`config.mk`:
```
export PLATFORM = asap7
export DESIGN_NAME = oam_dma_arbiter
export DESIGN_NICKNAME = d
export VERILOG_FILES = /design/src/rtl/oam_dma_arbiter.sv
export SDC_FILE = /design/constraint.sdc
export NUM_CORES = 1
export LEC_CHECK = 0
export ABC_CLOCK_PERIOD_IN_PS = 180
export BUFFER_PORTS_ARGS = -buffer_cell BUFx2_ASAP7_75t_R
export CORE_UTILIZATION = 48
export CORNER = BC
export CTS_CLUSTER_DIAMETER = 10
export DETAILED_ROUTE_END_ITERATION = 8
export PLACE_DENSITY = 0.77
export SLEW_MARGIN = 40
export SYNTH_ARGS = -nofsm -noshare
export SYNTH_HDL_FRONTEND = slang
export SYNTH_SLANG_ARGS = --single-unit
```
`constraint.sdc`:
```
# times in ps, capacitances in fF
create_clock -name clk -period 180 [get_ports clk]
set_input_delay 18 -clock clk [delete_from_list [all_inputs] [get_ports clk]]
set_output_delay 18 -clock clk [all_outputs]
set_load 1 [all_outputs]
```
`src/rtl/oam_dma_arbiter.sv`:
```
// oam_dma_arbiter
//   Owns the single memory port between the CPU core and the memory map and
//   runs the OAM DMA engine. A core write to DMA_REG_ADDR latches a source page
//   and copies DMA_LEN bytes from {page, 8'h00} into OAM. While the copy runs,
//   the core may only reach HRAM; the read and write ports are arbitrated cycle
//   by cycle, with the core always winning a port it legitimately needs.
//
// Ports
//   clk, rst            clock, asynchronous active-high reset
//   core_r_addr         core read address
//   core_w_addr/_data   core write address / data
//   core_w_wen          core write enable
//   core_r_data         read data returned to the core (combinational)
//   mem_r_addr          memory read address
//   mem_r_data          memory read data (asynchronous, same cycle)
//   mem_w_addr/_data    memory write address / data
//   mem_w_wen           memory write enable
//   dma_busy            registered, high while a transfer is in progress
module oam_dma_arbiter #(
  parameter logic [15:0] DMA_REG_ADDR = 16'hFF46,
  parameter logic [15:0] OAM_BASE     = 16'hFE00,
  parameter int          DMA_LEN      = 160,
  parameter logic [15:0] HRAM_LO      = 16'hFF80,
  parameter logic [15:0] HRAM_HI      = 16'hFFFE
) (
  input  logic        clk,
  input  logic        rst,
  input  logic [15:0] core_r_addr,
  input  logic [15:0] core_w_addr,
  input  logic [7:0]  core_w_data,
  input  logic        core_w_wen,
  output logic [7:0]  core_r_data,
  output logic [15:0] mem_r_addr,
  input  logic [7:0]  mem_r_data,
  output logic [15:0] mem_w_addr,
  output logic [7:0]  mem_w_data,
  output logic        mem_w_wen,
  output logic        dma_busy
);

  localparam int IDX_W = $clog2(DMA_LEN) + 1;
  localparam logic [IDX_W-1:0] LAST_IDX = IDX_W'(DMA_LEN - 1);

  typedef enum logic [1:0] {S_IDLE, S_START, S_XFER, S_DRAIN} state_t;

  state_t           state_q, state_d;
  logic [IDX_W-1:0] idx_q, idx_d;
  logic             buf_vld_q, buf_vld_d;
  logic [IDX_W-1:0] buf_idx_q, buf_idx_d;
  logic [7:0]       buf_data_q, buf_data_d;
  logic [7:0]       dma_src_q, dma_src_d;
  logic             dma_busy_q, dma_busy_d;

  logic        busy;
  logic        reg_wr;
  logic        reg_rd;
  logic        r_hram;
  logic        w_hram;
  logic        buf_wr;
  logic        dma_rd;
  logic [15:0] src_addr;
  logic [15:0] dst_addr;

  assign dma_busy = dma_busy_q;

  always_comb begin
    busy   = (state_q != S_IDLE);
    reg_wr = core_w_wen && (core_w_addr == DMA_REG_ADDR);
    reg_rd = (core_r_addr == DMA_REG_ADDR);
    r_hram = (core_r_addr >= HRAM_LO) && (core_r_addr <= HRAM_HI);
    w_hram = core_w_wen && (core_w_addr >= HRAM_LO) && (core_w_addr <= HRAM_HI);
    // The buffered byte goes out whenever the core is not using the write
    // port; a restart discards it instead of writing it.
    buf_wr = busy && buf_vld_q && !w_hram && !reg_wr;
    // A DMA read needs the read port and somewhere to put the byte: either an
    // empty buffer or one that is draining this same cycle.
    dma_rd = (state_q == S_XFER) && !r_hram && !reg_wr && !(buf_vld_q && !buf_wr);
    src_addr = {dma_src_q, 8'h00} + 16'(idx_q);
    dst_addr = OAM_BASE + 16'(buf_idx_q);
  end

  // Port muxing: pass-through in IDLE, HRAM-only for the core while busy.
  always_comb begin
    mem_r_addr  = core_r_addr;
    mem_w_addr  = core_w_addr;
    mem_w_data  = core_w_data;
    mem_w_wen   = core_w_wen && !reg_wr;
    core_r_data = reg_rd ? dma_src_q : mem_r_data;
    if (busy) begin
      if (!r_hram) begin
        mem_r_addr  = src_addr;
        core_r_data = reg_rd ? dma_src_q : 8'hFF;
      end
      if (!w_hram) begin
        if (buf_wr) begin
          mem_w_addr = dst_addr;
          mem_w_data = buf_data_q;
          mem_w_wen  = 1'b1;
        end else begin
          mem_w_wen  = 1'b0;
        end
      end
    end
  end

  always_comb begin
    state_d    = state_q;
    idx_d      = idx_q;
    buf_vld_d  = buf_vld_q;
    buf_idx_d  = buf_idx_q;
    buf_data_d = buf_data_q;
    dma_src_d  = dma_src_q;

    case (state_q)
      S_IDLE:  state_d = S_IDLE;
      S_START: state_d = S_XFER;
      S_XFER:  if (dma_rd && (idx_q == LAST_IDX)) state_d = S_DRAIN;
      S_DRAIN: if (!buf_vld_q || buf_wr) state_d = S_IDLE;
      default: state_d = S_IDLE;
    endcase

    if (buf_wr) buf_vld_d = 1'b0;
    // A read in the same cycle as a drain refills the buffer behind it.
    if (dma_rd) begin
      buf_vld_d  = 1'b1;
      buf_idx_d  = idx_q;
      buf_data_d = mem_r_data;
      idx_d      = idx_q + IDX_W'(1);
    end

    // A register write (re)starts from any state, including the cycle that
    // would otherwise leave DRAIN.
    if (reg_wr) begin
      dma_src_d = core_w_data;
      state_d   = S_START;
      idx_d     = '0;
      buf_vld_d = 1'b0;
    end

    dma_busy_d = (state_d != S_IDLE);
  end

  always_ff @(posedge clk or posedge rst) begin
    if (rst) begin
      state_q    <= S_IDLE;
      idx_q      <= '0;
      buf_vld_q  <= 1'b0;
      buf_idx_q  <= '0;
      buf_data_q <= 8'h00;
      dma_src_q  <= 8'hFF;
      dma_busy_q <= 1'b0;
    end else begin
      state_q    <= state_d;
      idx_q      <= idx_d;
      buf_vld_q  <= buf_vld_d;
      buf_idx_q  <= buf_idx_d;
      buf_data_q <= buf_data_d;
      dma_src_q  <= dma_src_d;
      dma_busy_q <= dma_busy_d;
    end
  end

endmodule

```
== Yosys cells after proc, flatten, opt, wreduce, memory -nomap -nowiden ==
Index checks and enable logic that the tools add are counted.
Operators by class
  equality and inequality tests: 6
  order comparisons: 4
  shift-type cells: 0
  $add $sub $neg: 3
  multipliers: 0
  reduce and logical (&&, ||, !) cells: 25
  bitwise operators: 0
  div/mod/pow operators: 0
  mux-type cells: 24
Operator list (count)
  2-to-1 mux 16 bit: 5
  2-to-1 mux 8 bit: 7
  == test 16 bit (second input constant): 2
  >= comparator 16 bit (second input constant): 2
  less-or-equal comparator 16 bit (second input constant): 2
  2-to-1 mux 9 bit: 2
  adder 16 x 9 -> 16 bit: 1
  logical AND 1 bit: 13
  adder 10 x 10 -> 11 bit (first input constant): 1
  adder 9 x 1 -> 9 bit (second input constant): 1
  == test 9 x 8 -> 1 bit (second input constant): 1
  one-hot mux 2 bit (4 select lines): 1
  logical NOT 1 bit: 6
  2-to-1 mux 1 bit: 6
  2-to-1 mux 2 bit: 3
  nonzero test 2 bit: 3
  == test 2 bit (second input constant): 2
  nonzero test 3 bit: 1
  == test 2 x 1 -> 1 bit (second input constant): 1
  logical NOT 2 bit: 1
  logical OR 1 bit: 1
Storage, ports and cells
  output and inout bits: 50
  bits in latches: 0
  register bits: 38
  memory bits (writable): 0
  memories: 0
  memory bits (read-only): 0
  input port bits: 51

== Longest topological paths before layout ==
Gate-level depths: netlist of run 1.
  word-level depth: 15
  mapped depth: 7
  mapped depth without buffers: 5

== Least setup slack after synthesis of run 1 ==
OpenSTA, ideal clock, no wires.
  path type: reg-to-output
  start point: register idx_q[8]
  end point: output port mem_r_addr[15]
  slack: -21.6 ps
  stages on the path, launching flop included: 6
  arrival: 183.6 ps
  cells stage by stage: DFFASRHQNx1 OR5x1 OR4x1 XOR2x2 AND2x2 AO21x1
Between the ends
  word-level cells in the longest chain between the ends: 3
Ends and longest elaborated chain
  start, declared: line 47  | logic [IDX_W-1:0] idx_q, idx_d;
  start signal, assigned: line 154  | idx_q <= idx_d;
  adder 16 x 9 -> 16 bit: line 78  | src_addr = {dma_src_q, 8'h00} + 16'(idx_q);
  2-to-1 mux 16 bit: line 90  | if (!r_hram) begin
  2-to-1 mux 16 bit: line 89  | if (busy) begin
  end, declared: line 33  | output logic [15:0] mem_r_addr,
No other way between the ends.

== Worst setup path after layout of run 1 ==
  start point: register dma_src_q[3]
  end point: output port mem_r_addr[15]
Between the ends
  word-level cells in the longest chain between the ends: 3
Ends and longest elaborated chain
  start, declared: line 51  | logic [7:0] dma_src_q, dma_src_d;
  start signal, assigned: line 158  | dma_src_q <= dma_src_d;
  adder 16 x 9 -> 16 bit: line 78
  2-to-1 mux 16 bit: line 90
  2-to-1 mux 16 bit: line 89
No other way between the ends.

==> results.toml, run 1 <==
[detailed_routing]
drt-m2-wl_um = 421
drtIter0Drc = 99
route.detailed.drc = 0
antenna_left = 0
routed-wl-m3_um = 529
wl_m4_um = 129
vias = 4086
wl_um = 1121
drtPass1Iterations = 4
viasPerCell = 6.787
wire_per_inst_um = 1.862

[setup_path]
arrival_ps = 215
startpoint_type = "flop"
timing.rr.start = "buf_vld_q$_DFFE_PP0P_"
crit_path_end_kind = "primary output"
crit_fanout = 2
rr_worst_depth = 7
ff2ff_setup_slack_ps = -18
cp.required_ps = 162
r2r_end = "idx_q[7]$_DFFE_PP0P_"
crit_type = "flop to primary output"

[power]
power.leakage_uw = 0.04153
peakVddDrop_v = 0.004898
power_density_mw_per_mm2 = 8829
p_total_uw = 543.9

[timing]
drv_slew = 0
maxSlewHeadroom_pct = 61.47
rsz0062_at_grt = "true"
setup_viol = 78
fmax_ghz = 4.301
tightest_slew_ps = 123.3
timing.final.hold_violations = 0
post-route-period-util_pct = 129.2
fin_crit_ps = 232.5
finClkSkew_ps = 3.684
finalWorstSetupSlack_ps = -52.52

[placement]
dp_hpwl_um = 867.7
placed_cells = 567
io_buffers = 100
dp_slack_ps = -12.98
place_congestion = 0.5844
dpl-instance-area_um2 = 57.01

[grt]
grt_usage_pct = 9.871
grt_pass1_vias = 3769
grt_max_degree = 18
grt_overflow = 0
grt_pass1_wl_um = 1761

[cts]
clk_pin_slew_ps = 28
cts_tree = "done"
cts_sinks = 38
insertion_delay_ps = 40
clockBufferDepth = 2
root_buffer = "BUFx2"
htree_num_levels = 2
cts_buffers = 5

[cells_and_area]
drive_above_1_share_pct = 56.37
fin_cells = 602
area_growth_pct = 41.35
fin_area_um2 = 61.60
num_antenna_cells = 0
final_net_count = 584
nFillCells = 459
multi_input_area_um2 = 25.30
seqCellArea_um2 = 14.41

[yosys]
yosysWarnings = 1
synth-seq-cells = 38
synth_seq_area_share_pct = 33.05
synth_area_um2 = 43.58
syn_inst = 338
synthFlopType = "DFFASRHQNx1"
yosysUniqueCellTypes = 43
syn_avg_cell_area_um2 = 0.1289
synthArstFlopShare_pct = 100.0

[run_status]
outcome = "finished with violations"
violations = "negative setup slack"

[floorplan]
die_y_um = 11.53
core_area_um2 = 86.75
num_rows = 34
design.die.area_um2 = 132.9
io_pins = 101
initial_core_util_pct = 50.24
die_w_um = 11.53

[job]
maxCapViolations = 0

[min_path]
min_path_type = "input pin to asynchronous set/reset pin"
-- layout by cell type, fill, tap and decap left out, drive strengths merged, types with 3 or more instances in the layout --
master / count
BUF: 183
OA21: 43
DFFASRHQN: 38
TIEHI: 38
INV: 38
AO21: 38
AND2: 20
OR4: 19
NOR2: 15
NAND2: 14
AND3: 13
OR2: 10
AND4: 9
OR3: 9
AOI22: 8
OAI21: 7
AND5: 6
OR5: 5
XOR2: 4
AOI21: 3
-- per-stage QoR --
stage,util (%),setup TNS (ps),hold slack [ps]
2_1_floorplan,-,-21.82,22.88
3_3_place_gp,65.71,-387.2,36.61
3_5_place_dp,65.71,-458.1,36.67
4_1_cts,69.55,-2110,1.169
5_1_grt,71.01,-2681,1.352
6_report,71.01,-2321,0.6584
-- routing by layer --
layer,global-route usage [%],vias up,part of all wire [%]
M3,19.04,289,47
M5,2.968,0,3.6
M2,23.27,2206,38
M4,3.108,40,12
M6,0,0,0
M1,-,1551,-
M7,0,-,0
-- report_power, final --
group          total (µW)  internal [µW]  switching (µW)
clock network         182           68.9             113
logic                 150           87.4            62.3
registers             213            212           0.936
total                 544            368             176
-- cells in the mapped netlist, types with 8 or more instances --
cell type / instances / share of area (%)
OR2x2: 10 / 2.0
OR4x1: 19 / 4.4
AO21x2: 17 / 4.0
AND3x1: 11 / 2.2
OA21x2: 42 / 9.8
INVx1: 36 / 3.6
BUFx2: 13 / 2.2
AOI22x1: 8 / 2.7
DFFASRHQNx1: 38 / 33
AO21x1: 21 / 4.2
AND4x1: 8 / 1.9
NOR2x1: 14 / 2.8
NAND2x1: 14 / 2.8
AND2x2: 20 / 4.0
-- what timing repair did --
action | 4_1_cts | 5_1_grt
cloned | 5 | 1
resized for setup | 53 | 23
setup buffers | 8 | 6
hold buffers | 8 | 0
pin swaps | 28 | 48
hold endpoints to repair | 8 | 0
setup endpoints to repair | 75 | 78
-- logic make-up (layout without fill, tap and decap cells) --
kind of cell	Yosys count	in the layout	synth area share, %
AOI/OAI and AO/OA	109	110	27.53
and+or+nand+nor	123	123	27.84
other	1	38	0.1004
xor gates and xnor gates	4	4	1.472
DFF	38	38	33.05
buffers and inverters	63	221	10.00
-- state kept, by name, indices dropped and copies added (netlist names) --
| name | cells |
|---|---|
| buf_idx_q | 9 |
| idx_q | 9 |
| buf_data_q | 8 |
| dma_src_q | 8 |
| state_q | 2 |
| buf_vld_q | 1 |
| dma_busy | 1 |
-- area by class of cell --
cell class | count | share of cell area [%]
clock buffer | 6 | 0.8757
clock inverter | 2 | 0.2367
inverter | 36 | 2.604
multi-input combinational | 237 | 41.07
sequential | 38 | 23.38
tap | 68 | 3.219
tie | 38 | 2.698
timing repair buffer | 177 | 25.92
-- critical path, stage by stage, from the launching register on --
cell and delay [ps]:
DFFASRHQNx1 46, OR5x1 38, OR4x1 28, XOR2x2 21, AND2x2 14, AO21x1 15
BUFx3 13
-- how the worst max path moves through the flow --
| stage | endpoint | startpoint | slack, ps |
|---|---|---|---|
| after global placement | mem_w_wen | core_w_addr[14] | -11 |
| after floorplan | mem_r_addr[15] | dma_src_q[2]$_DFFE_PP1P_ | -18 |
| after detailed placement | mem_w_data[5] | core_w_addr[1] | -13 |
| after CTS | mem_r_addr[15] | dma_src_q[0]$_DFFE_PP1P_ | -52 |
| final | mem_r_addr[15] | dma_src_q[3]$_DFFE_PP1P_ | -53 |
| after global routing | mem_r_addr[15] | dma_src_q[0]$_DFFE_PP1P_ | -59 |
(Power assumes the default switching activity.)
==> run 2, diff against run 1 <==
Settings changed: MAX_ROUTING_LAYER set to M5.
==> run 2 against run 1 <==
Against the previous run:
- the flow still finishes with violations (negative setup slack)
- power grew 6.3%
- critical endpoint is now mem_w_addr[6]
- clock-buffer cell count grew 2
- routed wire length decreased by 0.36%
- flip-flop and latch count unchanged
- hold slack better by 5.2 ps
- maximum frequency is 1.1% higher
- global-route usage is 3.1 points higher
- largest power group is now the clock network
- combinational power about the same
- first-iteration DRC count shrank 19%
- cell area barely moved
- non-clock buffer count fell by 3
- sequential share of layout area is essentially flat
==> results.toml, run 2 (synthesized netlist as in run 1, its figures left out) <==
[floorplan]
design.die.area_um2 = 132.9
die_y_um = 11.53
core_area_um2 = 86.75
num_rows = 34
io_pins = 101
die_w_um = 11.53
initial_core_util_pct = 50.24

[setup_path]
crit_type = "flop to primary output"
rr_worst_depth = 6
startpoint_type = "flop"
ff2ff_setup_slack_ps = -18
crit_path_end_kind = "primary output"
cp_top_family = "compound AO/OA/AOI/OAI gates"
arrival_ps = 212
crit_fanout = 8
crit_buf_inv = 2
crit_chain = "AO32x2, BUFx6f, OA21x2, AO21x2, BUFx3"
cp.required_ps = 162
critPathMaxStageDelay_ps = 61
cpMaxStageDelayCell = "DFFASRHQNx1"
cp.depth = 5

[timing]
fin_crit_ps = 230.0
finClkSkew_ps = 4.071
maxSlewHeadroom_pct = 61.06
finalWorstSetupSlack_ps = -50.00
post-route-period-util_pct = 127.8
tightest_slew_ps = 124.6
setup_viol = 77
drv_slew = 0
rsz0062_at_grt = "true"
fmax_ghz = 4.348
timing.final.hold_violations = 0

[placement]
io_buffers = 100
placed_cells = 567
dp_slack_ps = -12.90
dp_hpwl_um = 866.9
place_congestion = 0.6410

[cts]
insertion_delay_ps = 39
cts_tree = "done"
root_buffer = "BUFx2"
clockBufferDepth = 2
clk_pin_slew_ps = 26
cts_sinks = 38
htree_num_levels = 2
cts_buffers = 5

[detailed_routing]
vias = 4017
drtIter0Drc = 80
drtPass1Iterations = 4
route.detailed.drc = 0
antenna_left = 0
wl_um = 1117
wire_per_inst_um = 1.862
viasPerCell = 6.695

[min_path]
min_path_type = "input pin to flop"
whs_path_depth = 3

[grt]
grt_pass1_wl_um = 1773
grt_pass1_vias = 3785
grt_max_degree = 18
grt_overflow = 0
grt_usage_pct = 12.97

[job]
maxCapViolations = 0

[power]
power_density_mw_per_mm2 = 9376
power.leakage_uw = 0.04141
p_total_uw = 578.1
peakVddDrop_v = 0.003688

[cells_and_area]
fin_cells = 600
mostFrequentLayoutCell = "BUFx3"
area_growth_pct = 41.48
layout.cells.most_common_list = "BUFx3 (90), BUFx2 (65), OA21x2 (43), DFFASRHQNx1 (38), TIEHIx1 (38)"
reg.largest.list = "buf_idx_q: 9 flops, idx_q: 9 flops"
num_antenna_cells = 0
final_net_count = 582
drive_above_1_share_pct = 56.02

[run_status]
violations = "negative setup slack"
outcome = "finished with violations"
## run 2: cell types whose count changed in the layout (fill, tap and decap cells not counted), sizes merged
cell and delta:
AND3 +1, INV -2, BUF -1
## run 2: worst register-to-register path, stage by stage (launching register included)
cell,delay (ps)
DFFASRHQNx1,61
INVx1,16
AND2x2,21
OA21x2,24
BUFx6f,18
AND4x1,26
AO211x2,19
## run 2: power by group
part | internal [µW] | switching [µW]
sequential | 212 | 0.872
clock | 112 | 102
combinational | 88.2 | 62.7
## run 2: layout make-up
cell class                 count  area (µm²)
clock buffer                   8      0.8894
fill                         436       25.09
inverter                      36       1.604
multi-input combinational    238       25.40
sequential                    38       14.41
tap                           68       1.983
tie                           38       1.662
timing repair buffer         174       15.72
## run 2: path summary, 6_finish.rpt
kind / to / startpoint
max: mem_w_addr[6] / state_q[1]$_DFF_PP0_
min in group asynchronous: buf_data_q[4]$_DFFE_PP0P_ / rst
max reg2reg: dma_busy$_DFF_PP0_ / state_q[1]$_DFF_PP0_
max in group asynchronous: dma_busy$_DFF_PP0_ / rst
min: dma_src_q[5]$_DFFE_PP1P_ / core_w_data[5]
min reg2reg: buf_idx_q[7]$_DFFE_PP0P_ / buf_idx_q[7]$_DFFE_PP0P_
## run 2: layer usage
metal	up-vias	GRT usage, %	share of wire (%)	wire length [µm]
M7	-	-	0	0
M6	0	-	0	0
M5	0	2.875	3.4	38
M4	39	2.779	11	118
M3	276	19.45	48	531
M2	2154	23.57	38	428
M1	1548	-	-	-
## run 2: timing repair
item	in CTS	in global routing
pin swaps	53	17
cloned	6	1
setup buffers	7	3
hold endpoints to repair	8	1
hold buffers	8	1
resized for setup	69	3
endpoints found under the setup margin	74	78
## run 2: metrics by stage
step | TNS (ps) | hold slack (ps) | utilization [%] | instance area (µm²)
detailed placement | -454.1 | 36.68 | 65.71 | 57.01
global placement | -390.3 | 36.62 | 65.71 | 57.01
CTS | -2166 | 1.083 | 70.39 | 61.06
global route | -2903 | 4.106 | 71.08 | 61.66
finish | -2472 | 5.819 | 71.08 | 61.66
floorplan | -21.82 | 22.88 | - | 45.26
==> run 3, diff against run 2 <==
Settings changed: ABC_CLOCK_PERIOD_IN_PS 180 to not set, CORE_UTILIZATION 48 to 35, CTS_BUF_LIST set to BUFx2_ASAP7_75t_R BUFx4_ASAP7_75t_R BUFx8_ASAP7_75t_R, PLACE_DENSITY 0.77 to 0.6.
==> run 3 against run 2 <==
Against the previous run:
- via count is essentially flat
- utilization shrank 19 points
- the flow still finishes with violations (negative setup slack)
- clock-buffer cell count shrank 1
- non-clock buffer count grew 17
- cell area grew 3.5%
- flip-flop and latch count is the same
- final cell count grew 5.0%
- critical path depth grew 1
- combinational power grew 3%
- critical endpoint is now mem_r_addr[15]
==> results.toml, run 3 (synthesized netlist as in run 1, its figures left out) <==
[cells_and_area]
mostFrequentLayoutCell = "BUFx3"
nFillCells = 685
drive_above_1_share_pct = 57.66
reg.largest.list = "buf_idx_q: 9 flops, idx_q: 9 flops"
num_antenna_cells = 0
final_net_count = 599
layout.cells.most_common_list = "BUFx3 (100), BUFx2 (62), OA21x2 (43), DFFASRHQNx1 (38), TIEHIx1 (38)"
fin_cells = 630
area_growth_pct = 46.44

[run_status]
outcome = "finished with violations"
violations = "negative setup slack"

[setup_path]
cp.required_ps = 162
crit_fanout = 2
crit_type = "flop to primary output"
crit_path_end_kind = "primary output"
startpoint_type = "flop"
arrival_ps = 214

[cts]
cts_tree = "done"
cts_sinks = 38
root_buffer = "BUFx4"
cts_buffers = 5
clockBufferDepth = 2
insertion_delay_ps = 43
htree_num_levels = 2
clk_pin_slew_ps = 15

[detailed_routing]
wire_per_inst_um = 1.897
vias = 4019
drtPass1Iterations = 3
viasPerCell = 6.379
route.detailed.drc = 0
antenna_left = 0
drtIter0Drc = 109
wl_um = 1195

[timing]
rsz0062_at_grt = "true"
finClkSkew_ps = 3.720
tightest_slew_ps = 98.85
maxSlewHeadroom_pct = 69.11
fmax_ghz = 4.310
timing.final.hold_violations = 0
drv_slew = 0
hold_slack_ps = 2.755
fin_crit_ps = 232.0
finalWorstSetupSlack_ps = -52.02
post-route-period-util_pct = 128.9
setup_viol = 79

[job]
maxCapViolations = 0

[placement]
place_congestion = 0.6332
dp_hpwl_um = 925.5
placed_cells = 593
io_buffers = 100
dp_slack_ps = -18.46

[floorplan]
initial_core_util_pct = 35.39
num_rows = 41
die_w_um = 13.16
design.die.area_um2 = 173.1
core_area_um2 = 123.1
die_y_um = 13.16
io_pins = 101

[power]
peakVddDrop_v = 0.004002
power_density_mw_per_mm2 = 8659
power.leakage_uw = 0.04430

[grt]
grt_pass1_vias = 3875
grt_max_degree = 17
grt_usage_pct = 10.99
grt_pass1_wl_um = 1916
grt_overflow = 0

[min_path]
min_path_type = "input pin to asynchronous set/reset pin"
run 3: what timing repair did:
item / CTS / global route
gates resized for setup: 78 / 8
setup buffers: 14 / 3
pin swaps: 51 / 20
setup endpoints to repair: 72 / 79
cloned: 7 / 0
endpoints found under the hold margin: 9 / 0
hold buffers: 9 / 0
run 3: area by class of cell:
type,count,area [µm²],area share [%]
multi-input cells,238,25.46,39.89
tie cells,38,1.662,2.605
repair buffers,191,17.61,27.60
well taps,82,2.391,3.747
inverters,36,1.633,2.559
flip-flops and latches,38,14.41,22.57
clock buffers,7,0.6561,1.028
run 3: report_power, final:
group / total (µW) / switching (µW) / internal [µW]
registers: 214 / 0.927 / 213
clock network: 183 / 102 / 80.9
logic: 156 / 64.1 / 92.0
total: 553 / 167 / 386
run 3: critical path, cell delays in order, from the launching register on:
cell	delay, ps
DFFASRHQNx1	43
OR5x1	37
OR4x1	29
XOR2x2	21
AND2x2	14
AO21x1	16
BUFx3	13
run 3: metrics by stage:
| step | util [%] | instance area, µm² | total power, µW | setup TNS, ps |
|---|---|---|---|---|
| after floorplan | - | 45.26 | 286.6 | -21.82 |
| after global placement | 47.67 | 58.70 | 358.6 | -413.8 |
| after detailed placement | 47.67 | 58.70 | 359.5 | -514.5 |
| after CTS | 51.68 | 63.64 | 554.9 | -2101 |
| after global routing | 51.82 | 63.82 | 572.4 | -2574 |
| final | 51.82 | 63.82 | 552.6 | -2175 |
run 3: worst paths after layout:
kind	from	end	slack, ps	cells after the start
setup / recovery	dma_src_q[0]$_DFFE_PP1P_	mem_r_addr[15]	-52	6
hold / removal	rst	buf_data_q[2]$_DFFE_PP0P_	3	3
setup reg to reg	state_q[0]$_DFF_PP0_	idx_q[7]$_DFFE_PP0P_	-26	7
hold reg to reg	buf_idx_q[1]$_DFFE_PP0P_	buf_idx_q[1]$_DFFE_PP0P_	41	1
max in group asynchronous	rst	idx_q[1]$_DFFE_PP0P_	114	4
min in group clk	core_w_data[5]	dma_src_q[5]$_DFFE_PP1P_	4	3
run 3: metal layers:
layer,vias up,global-route usage [%],wire length (µm)
M4,44,1.931,85
M6,0,-,0
M3,241,15.63,546
M7,-,-,0
M5,0,2.873,42
M2,2152,20.92,521
M1,1582,-,-
